===== src/rtl/jtframe_rom_nslot_pkg.sv =====
// jtframe_rom_nslot_pkg: shared types and helpers for the N-slot ROM arbiter
package jtframe_rom_nslot_pkg;
    typedef enum logic [1:0] {IDLE, REQ, WAIT} state_t;
    localparam int OW = 22;
    function automatic logic [15:0] word_sel(input logic [31:0] w, input logic dw16, input logic [1:0] a);
        logic [31:0] s;
        s = w >> (dw16 ? {a[0], 4'd0} : {a, 3'd0});
        return dw16 ? s[15:0] : {8'd0, s[7:0]};
    endfunction
endpackage


===== src/rtl/jtframe_rom_nslot_arb.sv =====
// jtframe_rom_nslot_arb: picks one pending slot, fixed or round-robin priority
module jtframe_rom_nslot_arb #(
    parameter int SLOTS = 9,
    parameter bit RR = 1'b0,
    parameter int IW = 4
)(
    input  logic             clk,
    input  logic             rst,
    input  logic [SLOTS-1:0] pending,
    input  logic             launch,
    output logic [IW-1:0]    win,
    output logic             any
);
    logic [IW-1:0] ptr;
    int j;
    // round-robin search starts just after the last winner
    always_comb begin
        win = '0;
        any = 1'b0;
        j = 0;
        for (int k = 0; k < SLOTS; k++) begin
            j = RR ? (int'(ptr) + 1 + k) % SLOTS : k;
            if (!any && pending[j[IW-1:0]]) begin
                win = j[IW-1:0];
                any = 1'b1;
            end
        end
    end
    always_ff @(posedge clk or posedge rst) begin
        if (rst) ptr <= IW'(SLOTS - 1);
        else if (launch) ptr <= win;
    end
endmodule


===== src/rtl/jtframe_rom_nslot.sv =====
// jtframe_rom_nslot: N-slot SDRAM ROM arbiter with a one-word cache per slot
module jtframe_rom_nslot import jtframe_rom_nslot_pkg::*; #(
    parameter int SLOTS = 9,
    parameter int SLOT_AW = 18,
    parameter logic [SLOTS-1:0] DW16 = '0,
    parameter logic [SLOTS*OW-1:0] OFFSET = '0,
    parameter bit RR = 1'b0
)(
    input  logic                     clk,
    input  logic                     rst,
    input  logic                     downloading,
    input  logic [SLOTS-1:0]         slot_cs,
    input  logic [SLOTS*SLOT_AW-1:0] slot_addr,
    output logic [SLOTS-1:0]         slot_ok,
    output logic [SLOTS*16-1:0]      slot_dout,
    output logic                     sdram_req,
    input  logic                     sdram_ack,
    output logic [OW-1:0]            sdram_addr,
    input  logic                     data_rdy,
    input  logic [31:0]              data_read
);
    localparam int IW = SLOTS > 1 ? $clog2(SLOTS) : 1;
    logic [SLOTS-1:0] hit, pending;
    logic [OW-1:0] cand [SLOTS];
    logic [SLOT_AW-2:0] tag_now [SLOTS];
    logic [SLOT_AW-2:0] tag_q;
    logic [IW-1:0] win, win_q;
    logic any, launch, fill;
    state_t state, state_nx;
    assign launch = state == IDLE && any && !downloading;
    assign fill = state == WAIT && data_rdy && !downloading;
    assign sdram_req = state == REQ && !downloading;
    jtframe_rom_nslot_arb #(.SLOTS(SLOTS), .RR(RR), .IW(IW)) u_arb (
        .clk(clk), .rst(rst), .pending(pending), .launch(launch), .win(win), .any(any)
    );
    for (genvar i = 0; i < SLOTS; i++) begin : g_slot
        logic [SLOT_AW-1:0] addr;
        logic [SLOT_AW-2:0] tag;
        logic [31:0] word;
        logic valid;
        assign addr = slot_addr[i*SLOT_AW +: SLOT_AW];
        // 8-bit tags are one bit shorter; pad so all slots share one tag width
        assign tag_now[i] = DW16[i] ? addr[SLOT_AW-1:1] : {1'b0, addr[SLOT_AW-1:2]};
        assign cand[i] = (OFFSET[i*OW +: OW] + OW'(DW16[i] ? addr : addr >> 1)) & ~OW'(1);
        assign hit[i] = valid && tag == tag_now[i];
        assign pending[i] = slot_cs[i] && !hit[i];
        assign slot_ok[i] = slot_cs[i] && hit[i] && !downloading;
        assign slot_dout[i*16 +: 16] = word_sel(word, DW16[i], addr[1:0]);
        always_ff @(posedge clk or posedge rst) begin
            if (rst) begin
                valid <= 1'b0;
                tag <= '0;
                word <= '0;
            end else if (downloading) begin
                valid <= 1'b0;
            end else if (fill && win_q == IW'(i)) begin
                valid <= 1'b1;
                tag <= tag_q;
                word <= data_read;
            end
        end
    end
    always_comb begin
        state_nx = state;
        case (state)
            IDLE: state_nx = any ? REQ : IDLE;
            REQ: state_nx = sdram_ack ? WAIT : REQ;
            default: state_nx = data_rdy ? IDLE : WAIT;
        endcase
        if (downloading) state_nx = IDLE;
    end
    always_ff @(posedge clk or posedge rst) begin
        if (rst) begin
            state <= IDLE;
            win_q <= '0;
            tag_q <= '0;
            sdram_addr <= '0;
        end else begin
            state <= state_nx;
            if (launch) begin
                win_q <= win;
                tag_q <= tag_now[win];
                sdram_addr <= cand[win];
            end
        end
    end
endmodule


===== config.mk =====
export PLATFORM = ihp-sg13g2
export DESIGN_NAME = jtframe_rom_nslot
export DESIGN_NICKNAME = d
export VERILOG_FILES = /design/src/rtl/jtframe_rom_nslot_pkg.sv /design/src/rtl/jtframe_rom_nslot_arb.sv /design/src/rtl/jtframe_rom_nslot.sv
export SDC_FILE = /design/constraint.sdc
export NUM_CORES = 1
export LEC_CHECK = 0
export BUFFER_PORTS_ARGS = -buffer_cell sg13g2_buf_4
export CORE_UTILIZATION = 42
export DETAILED_ROUTE_END_ITERATION = 16
export GPL_ROUTABILITY_DRIVEN = 0
export PLACE_DENSITY = 0.62
export SLEW_MARGIN = 5
export SYNTH_ARGS = -nofsm -noshare
export SYNTH_HDL_FRONTEND = slang
export SYNTH_SLANG_ARGS = --single-unit

===== constraint.sdc =====
create_clock -name clk -period 16.5 [get_ports clk]
set_input_delay 2.475 -clock clk [delete_from_list [all_inputs] [get_ports clk]]
set_output_delay 2.475 -clock clk [all_outputs]
set_load 0.1 [all_outputs]

==> results of run 1 <==
[routing by layer]
metal   wire length, um  GRT usage [%]  vias to the layer above
Metal1                -              -                     7569
Metal2            48400           23.2                     7545
Metal3            49400           18.4                      336
Metal4             2750          0.361                       20
Metal5              237         0.0474                        -
[final timing paths]
check                      slack (ps)              from                end  depth (start not counted)
setup reg to reg                13380  g_slot[1].tag[8]           tag_q[2]                         14
min in group asynchronous        2430               rst   g_slot[8].tag[0]                          2
max in group asynchronous       12540               rst  g_slot[2].tag[11]                          8
hold reg to reg                   300   g_slot[2].valid    g_slot[2].valid                          2
hold / removal                    300   g_slot[2].valid    g_slot[2].valid                          2
setup / recovery                10450    slot_addr[122]         slot_ok[6]                          6
[flip-flops by register name, summed over array words and instances (netlist names)]
signal,cells
g_slot.word,288
state,2
win_q,4
g_slot.valid,9
tag_q,16
g_slot.tag,144
[report_power, final]
part	switching (W)	internal, W
sequential	0.0000459	0.00166
clock	0.000350	0.000713
combinational	0.000259	0.000154
[cells in the mapped netlist, types with 9 or more instances]
master,count
mux2_1,433
buf_1,189
a21oi_1,43
nor4_2,9
mux4_1,72
a21o_1,35
buf_4,11
nor2_1,19
xor2_1,45
and4_1,18
and2_1,22
nand4_1,26
buf_8,12
buf_2,44
inv_1,29
nand3b_1,33
xnor2_1,99
nand3_1,30
nor3_1,30
or2_1,17
nand2_1,18
o21ai_1,60
dfrbpq_1,463
a221oi_1,18
[worst max-delay path, cell delays in order]
cell	delay, ps
buf_4	60
xor2_1	100
nor4_1	400
nand4_1	200
nor3_1	120
buf_4	210
[cell families (layout without fill, tap and decap cells)]
group                     count (synthesis)  after routing
xor gates and xnor gates                144            144
other                                     1             78
DFF                                     463            463
muxes                                   505            505
AOI/OAI and AO/OA                       157            157
buffers and inverters                   286            652
and+or+nand+nor                         244            244
[per-stage QoR]
stage	setup slack, ps	total power (W)	hold WS (ps)
4_1_cts	10470	0.00319	299
2_1_floorplan	6040	0.00202	270
3_3_place_gp	10450	0.00212	283
6_report	10450	0.00318	296
3_5_place_dp	10470	0.00213	291
5_1_grt	10390	0.00326	315
[layout make-up]
cell class | instances | share of cell area (%)
Sequential cell | 463 | 45.2
Multi-Input combinational cell | 1050 | 33.8
Timing Repair Buffer | 541 | 12.2
Clock buffer | 81 | 7.32
Tie cell | 78 | 1.13
Inverter | 29 | 0.315
Clock inverter | 1 | 0.0109
==> impl_metrics.env, run 1 <==
export IMPL_rsz0062_at_grt="no"
export IMPL_overflow=0
export IMPL_netlist_cell_type_count=36
export IMPL_dp_cells=2161
export IMPL_floorplan_die_width_um=351
export IMPL_syn_inst=1800
export IMPL_multi_input_area_um2=16900
export IMPL_wl_per_cell_um=44.9
export IMPL_max_freq_mhz=165
export IMPL_dp_hpwl_um=81100
export IMPL_synth_xor_area_share_pct=4.97
export IMPL_placed_area_um2=46500
export IMPL_crit_required_ps=14030
export IMPL_htreeDepth=4
export IMPL_finalWirelength_um=101000
export IMPL_min_period_ps=6050
export IMPL_ctsHoldBuffers=0
export IMPL_synth_ff_latch_count=463
export IMPL_grt_pass1_vias=16928
export IMPL_antenna_found_initial=0
export IMPL_synth_flop_cell="dfrbpq_1"
export IMPL_dieArea_um2=123000
export IMPL_die_h_um=351
export IMPL_area_growth_syn_to_layout_pct=19.3
export IMPL_tns_ps=0
export IMPL_clockRootBuffer="buf_16"
export IMPL_clockBufferDepth=3
export IMPL_port_buffers=305
export IMPL_clock_latency_ps=330
export IMPL_run_status="complete, but fails checks"
export IMPL_yosysTopAreaCell="dfrbpq_1"
export IMPL_final_hold_viol_count=0
export IMPL_p_leak_nw=3470
export IMPL_setup_violations=0
export IMPL_violations="max-fanout violations"
export IMPL_grt_pass1_wl_um=143000
export IMPL_cts_resized=0
export IMPL_synth_top_area_share_pct=54.0
export IMPL_grt_start_max_net_pins=17
export IMPL_layout_drive_gt1_share_pct=17.9
export IMPL_coreArea_um2=99100
export IMPL_synth_area_um2=42000
export IMPL_period_share_pct=36.7
export IMPL_fillers=5141
export IMPL_final_util_pct=50.6
export IMPL_vias=15470
export IMPL_worstMarginPinSlew_ps=1000
export IMPL_drv_cap=0
export IMPL_io_pins=384
export IMPL_final_cells=2243
export IMPL_num_antenna_cells=0
export IMPL_cp_arrival_ps=3570
export IMPL_final_common_cell="dfrbpq_1"
export IMPL_final_cell_area_um2=50200
export IMPL_synth_simple_area_share_pct=6.16
export IMPL_syn_area_per_cell_um2=23.4
export IMPL_finClkSkew_ps=13.3
export IMPL_numCtsBuffers=75
export IMPL_hold_class="flip-flop to flip-flop"
export IMPL_ir_worst_vdd_mv=3.78
export IMPL_grt_usage_pct=10.4
export IMPL_rows=83
export IMPL_antenna_left=0
export IMPL_path_class="input pin to output pin"
export IMPL_vias_per_cell=6.90
export IMPL_clk_pin_slew_ps=20
export IMPL_synth_mux_area_share_pct=25.2
export IMPL_critPathCaptureType="output pin"
export IMPL_crit_path_max_fanout=2
export IMPL_pwr_density_cell_nw_per_um2=63.4
export IMPL_cts_sinks=463
export IMPL_drcViolationCount=0
export IMPL_regArea_um2=22700
export IMPL_detail_route_iter0_violations=775
export IMPL_synth_comb_area_leader="multiplexers"
export IMPL_synth_compound_area_share_pct=3.94
export IMPL_max_slew_margin_rel_pct=60.1
export IMPL_mostFrequentLayoutCells="dfrbpq_1, mux2_1, buf_4"
export IMPL_dr_pass1_iters=5
export IMPL_final_nets=2446
export IMPL_cts_tree="done"
export IMPL_start_util_pct=42.4
export IMPL_drv_slew=0
export IMPL_ys_seq_area_share_pct=54.0
export IMPL_post_cts_setup_buffers=0
export IMPL_critical_path_startpoint_type="input pin"
export IMPL_drv_fanout=1
export IMPL_nWellTaps=0
export IMPL_synthTopCellsByArea="dfrbpq_1, mux2_1, mux4_1"
export IMPL_synth_warnings=1
(Power assumes the default switching activity.)
==> run 2, diff against run 1 <==
clock period = 6.2 ns   (was 16.5 ns; I/O delays follow)
==> run 2 against run 1 <==
Against the previous run: the run still ends with max-fanout violations unresolved; power grew to 2.7 times the previous value; cell area up 0.10%; clock skew decreased by 3.8 ps; count of clock-buffer cells in the layout did not move; highest routed layer unchanged; die area did not move; sequential power rose to 2.7 times the previous value; clock power rose to 2.6 times the previous value; critical endpoint is now tag_q[4]; global-route usage increased by 0.29 points; worst hold slack about the same; setup slack lost 7600 ps.
==> impl_metrics.env, run 2 (synthesis gave the netlist of run 1 again) <==
export IMPL_numCtsBuffers=75
export IMPL_p_leak_nw=3460
export IMPL_wl_metal4_um=3230
export IMPL_final_hold_viol_count=0
export IMPL_max_stage_delay_ps=390
export IMPL_grt_pass1_vias=17116
export IMPL_mostFrequentLayoutCells="dfrbpq_1, mux2_1, buf_4"
export IMPL_cts_tree="done"
export IMPL_cp_slowest_cell="a221oi_1"
export IMPL_floorplan_die_width_um=351
export IMPL_largest_reg_flops=288
export IMPL_finClkSkew_ps=9.45
export IMPL_final_cells=2250
export IMPL_cts_resized=0
export IMPL_largest_register="g_slot.word"
export IMPL_tns_ps=0
export IMPL_setup_violations=0
export IMPL_grt_start_max_net_pins=17
export IMPL_crit_path_max_fanout=8
export IMPL_detail_route_iter0_violations=952
export IMPL_period_share_pct=53.9
export IMPL_path_cells="buf_4, xor2_1, nor4_1, nand2_1, o21ai_1, a221oi_1, o21ai_1, buf_1, a21oi_2, buf_1, a221oi_1, a21o_1"
export IMPL_critical_path_startpoint_type="input pin"
export IMPL_grt_pass1_wl_um=146000
export IMPL_drcViolationCount=0
export IMPL_final_nets=2453
export IMPL_cts_sinks=463
export IMPL_htreeDepth=4
export IMPL_largestRegisters="g_slot.word: 288 flops, g_slot.tag: 144 flops, tag_q: 16 flops"
export IMPL_clk_pin_slew_ps=20
export IMPL_finalWirelength_um=104000
export IMPL_min_period_ps=3340
export IMPL_overflow=0
export IMPL_num_antenna_cells=0
export IMPL_vias=15618
export IMPL_path_buf_inv=3
export IMPL_crit_required_ps=6410
export IMPL_clock_latency_ps=330
export IMPL_ctsHoldBuffers=0
export IMPL_max_freq_mhz=299
export IMPL_drv_slew=0
export IMPL_wl_metal3_um=51200
export IMPL_dp_cells=2168
export IMPL_hold_class="flip-flop to flip-flop"
export IMPL_wl_per_cell_um=46.0
export IMPL_coreArea_um2=99100
export IMPL_port_buffers=305
export IMPL_run_status="complete, but fails checks"
export IMPL_rsz0062_at_grt="no"
export IMPL_dieArea_um2=123000
export IMPL_violations="max-fanout violations"
export IMPL_cp_arrival_ps=3550
export IMPL_max_slew_margin_rel_pct=72.0
export IMPL_antenna_left=0
export IMPL_clockBufferDepth=3
export IMPL_die_h_um=351
export IMPL_dp_hpwl_um=84100
export IMPL_wl_metal2_um=49000
export IMPL_drv_fanout=1
export IMPL_dr_pass1_iters=5
export IMPL_post_cts_setup_buffers=0
export IMPL_rows=83
export IMPL_clockRootBuffer="buf_16"
export IMPL_drv_cap=0
export IMPL_worstMarginPinSlew_ps=701
export IMPL_critPathCaptureType="flip-flop"
export IMPL_antenna_found_initial=0
export IMPL_nWellTaps=0
export IMPL_final_common_cell="dfrbpq_1"
export IMPL_layout_drive_gt1_share_pct=17.9
export IMPL_grt_usage_pct=10.7
export IMPL_ir_worst_vdd_mv=1.87
export IMPL_vias_per_cell=6.94
export IMPL_start_util_pct=42.4
export IMPL_area_growth_syn_to_layout_pct=19.4
export IMPL_cpLargestDelayFamily="compound AO/OA/AOI/OAI gates"
export IMPL_pwr_density_cell_nw_per_um2=169
export IMPL_io_pins=384
export IMPL_path_class="input pin to flip-flop"
[run 2: worst paths after layout]
path | from | to | slack [ps] | cells past startpoint
min reg2reg | g_slot[0].valid | g_slot[0].valid | 300 | 2
max | slot_addr[122] | tag_q[4] | 2860 | 12
max in group asynchronous | rst | g_slot[1].word[11] | 3730 | 9
min in group asynchronous | rst | g_slot[8].word[5] | 1030 | 3
min | g_slot[0].valid | g_slot[0].valid | 300 | 2
max reg2reg | g_slot[6].tag[0] | tag_q[4] | 3310 | 11
[run 2: where the power goes]
group	total (W)	internal, W	switching, W
clock	0.00283	0.00190	0.000929
sequential	0.00456	0.00441	0.000149
combinational	0.00109	0.000409	0.000684
total	0.00848	0.00672	0.00176
[run 2: stage by stage]
step | setup WS, ps | area, um^2 | hold WS, ps | power [W] | utilization, %
after floorplan | 1150 | 42600 | 270 | 0.00532 | -
after global placement | 2560 | 46500 | 289 | 0.00567 | 47.0
after detailed placement | 2570 | 46500 | 293 | 0.00568 | 47.0
after CTS | 2930 | 50200 | 300 | 0.00849 | 50.7
after global routing | 2740 | 50200 | 319 | 0.00868 | 50.7
final | 2860 | 50200 | 296 | 0.00848 | 50.7
[run 2: metal layers]
layer	share of wire (%)	global-route usage, %
Metal5	0.058	0
Metal4	3.1	0.368
Metal3	49	19.1
Metal2	47	23.7
[run 2: tightest hold or removal path: cells and delay by family, from the launching register on]
kind	cells	cell delay (ps)
DFF	1	160
buffers and inverters	1	40
AOI/OAI and AO/OA	1	50
[run 2: final cells by class]
cell class / count / area [um^2]
fillers: 5179 / 48900
flip-flops and latches: 463 / 22700
multi-input cells: 1050 / 16900
repair buffers: 548 / 6190
clock buffers: 81 / 3670
tie cells: 78 / 566
inverters: 29 / 160
clock inverters: 1 / 5.44
==> run 3, diff against run 2 <==
PLACE_DENSITY = 0.65   (was 0.62)
clock period = 2.86 ns   (was 6.2 ns; I/O delays follow)
==> run 3 against run 2 <==
Against the previous run: the run still ends with max-fanout violations unresolved; cell area grew 0.66%; core utilization grew 0.34 points; setup slack lost 2700 ps; count of clock-buffer cells in the layout is the same; via count grew 0.32%; wire length grew 0.64%; largest power group unchanged.
==> impl_metrics.env, run 3 (synthesis gave the netlist of run 1 again) <==
export IMPL_run_status="complete, but fails checks"
export IMPL_violations="max-fanout violations"
export IMPL_critical_path_startpoint_type="flip-flop"
export IMPL_crit_path_max_fanout=8
export IMPL_grt_start_max_net_pins=17
export IMPL_cts_tree="done"
export IMPL_drv_cap=0
export IMPL_final_cell_area_um2=50500
export IMPL_largestRegisters="g_slot.word: 288 flops, g_slot.tag: 144 flops, tag_q: 16 flops"
export IMPL_max_stage_delay_ps=310
export IMPL_overflow=0
export IMPL_coreArea_um2=99100
export IMPL_drv_slew=0
export IMPL_grt_usage_pct=10.8
export IMPL_power_switching_w=0.00380
export IMPL_mostFrequentLayoutCells="dfrbpq_1, mux2_1, buf_4"
export IMPL_dr_pass1_iters=4
export IMPL_rsz0062_at_grt="no"
export IMPL_final_nets=2479
export IMPL_largest_register="g_slot.word"
export IMPL_io_pins=384
export IMPL_grt_pass1_wl_um=147000
export IMPL_p_clk_share_pct=33.2
export IMPL_final_common_cell="dfrbpq_1"
export IMPL_dp_hpwl_um=84300
export IMPL_grt_pass1_vias=17241
export IMPL_wl_per_cell_um=45.8
export IMPL_crit_required_ps=3070
export IMPL_dieArea_um2=123000
export IMPL_p_total_w=0.0184
export IMPL_final_hold_viol_count=0
export IMPL_detail_route_iter0_violations=1078
export IMPL_setup_violations=0
export IMPL_p_sw_share_pct=20.7
export IMPL_start_util_pct=42.4
export IMPL_clk_pin_slew_ps=30
export IMPL_period_share_pct=93.7
export IMPL_ir_worst_vdd_mv=5.17
export IMPL_vias=15668
export IMPL_path_cells="xnor2_1, nand4_1, or3_1, o21ai_1, and4_1, buf_1, buf_2, buf_1, o21ai_1, and4_1, a221oi_1, a21o_1"
export IMPL_die_h_um=351
export IMPL_finClkSkew_ps=12.7
export IMPL_antenna_left=0
export IMPL_cts_resized=0
export IMPL_path_class="flip-flop to flip-flop"
export IMPL_p_int_w=0.0146
export IMPL_numCtsBuffers=75
export IMPL_cts_sinks=463
export IMPL_placed_area_um2=46900
export IMPL_ctsHoldBuffers=0
export IMPL_hold_class="input pin to flip-flop"
export IMPL_p_leak_nw=3450
export IMPL_num_antenna_cells=0
export IMPL_combPwrFrac_pct=13.0
export IMPL_largest_reg_flops=288
export IMPL_area_growth_syn_to_layout_pct=20.2
export IMPL_critPathCaptureType="flip-flop"
export IMPL_clockBufferDepth=3
export IMPL_pwr_density_cell_nw_per_um2=363
export IMPL_max_freq_mhz=373
export IMPL_drv_fanout=1
export IMPL_min_period_ps=2680
export IMPL_finalWirelength_um=104000
export IMPL_nWellTaps=0
export IMPL_clockRootBuffer="buf_16"
export IMPL_rows=83
export IMPL_floorplan_die_width_um=351
export IMPL_cp_arrival_ps=2890
export IMPL_vias_per_cell=6.88
export IMPL_final_util_pct=51.0
export IMPL_fillers=5152
export IMPL_p_seq_share_pct=53.8
export IMPL_drcViolationCount=0
export IMPL_port_buffers=305
export IMPL_max_slew_margin_rel_pct=83.6
export IMPL_clock_latency_ps=330
export IMPL_cp_slowest_cell="nand4_1"
export IMPL_post_cts_setup_buffers=0
export IMPL_htreeDepth=4
export IMPL_worstMarginPinSlew_ps=411
export IMPL_layout_drive_gt1_share_pct=19.1
export IMPL_antenna_found_initial=0
run 3: cell count changes in the layout (fill, tap and decap cells not counted):
cell and change:
inv_4 +1, buf_2 +25, inv_2 -1, buf_1 -6, buf_4 +2, buf_8 +5
run 3: worst paths after layout:
| path | start | end | slack (ps) | cells past startpoint |
|---|---|---|---|---|
| setup / recovery | g_slot[6].tag[3] | tag_q[9] | 180 | 12 |
| min in group asynchronous | rst | g_slot[1].word[4] | 510 | 3 |
| hold / removal | sdram_ack | state[0] | 270 | 2 |
| setup reg to reg | g_slot[6].tag[3] | tag_q[9] | 180 | 12 |
| hold reg to reg | g_slot[2].valid | g_slot[2].valid | 300 | 2 |
| max in group asynchronous | rst | g_slot[1].word[16] | 1580 | 6 |
run 3: metal layers:
| metal | track usage [%] | up-vias | routed length (um) |
|---|---|---|---|
| Metal5 | 0.0251 | - | 239 |
| Metal4 | 0.430 | 16 | 2900 |
| Metal3 | 19.2 | 350 | 51900 |
| Metal2 | 23.8 | 7641 | 49200 |
| Metal1 | - | 7661 | - |
run 3: critical path: cells and delay by family (launching register included):
| kind | cells | cell delay [ps] |
|---|---|---|
| AO/OA/AOI/OAI | 4 | 850 |
| XOR/XNOR | 1 | 100 |
| flip-flops | 1 | 200 |
| buffers and inverters | 3 | 520 |
| AND/OR/NAND/NOR | 4 | 900 |
run 3: power groups by stage:
stage / combinational, W / sequential [W] / clock [W]
after global placement: 0.00236 / 0.00994 / 0
final: 0.00239 / 0.00988 / 0.00610
after CTS: 0.00238 / 0.00989 / 0.00614
after detailed placement: 0.00237 / 0.00995 / 0
after floorplan: 0.00147 / 0.0100 / 0
after global routing: 0.00250 / 0.00993 / 0.00637
run 3: final cells by class:
cell class,count,area [um^2],share of cell area [%]
sequential,463,22700,44.9
multi-input combinational,1050,16900,33.5
timing repair buffer,574,6520,12.9
clock buffer,81,3670,7.27
tie,78,566,1.12
inverter,29,163,0.323
clock inverter,1,5.44,0.0108
run 3: per-stage QoR:
step | setup TNS [ps] | hold WS (ps) | worst slack [ps] | cells
after floorplan | 0 | 270 | 232 | 1877
after global placement | -18.3 | 285 | -18.3 | 2194
after detailed placement | -108 | 288 | -40.4 | 2194
after CTS | 0 | 219 | 231 | 2276
after global routing | 0 | 201 | 46.7 | 2276
final | 0 | 266 | 179 | 2276
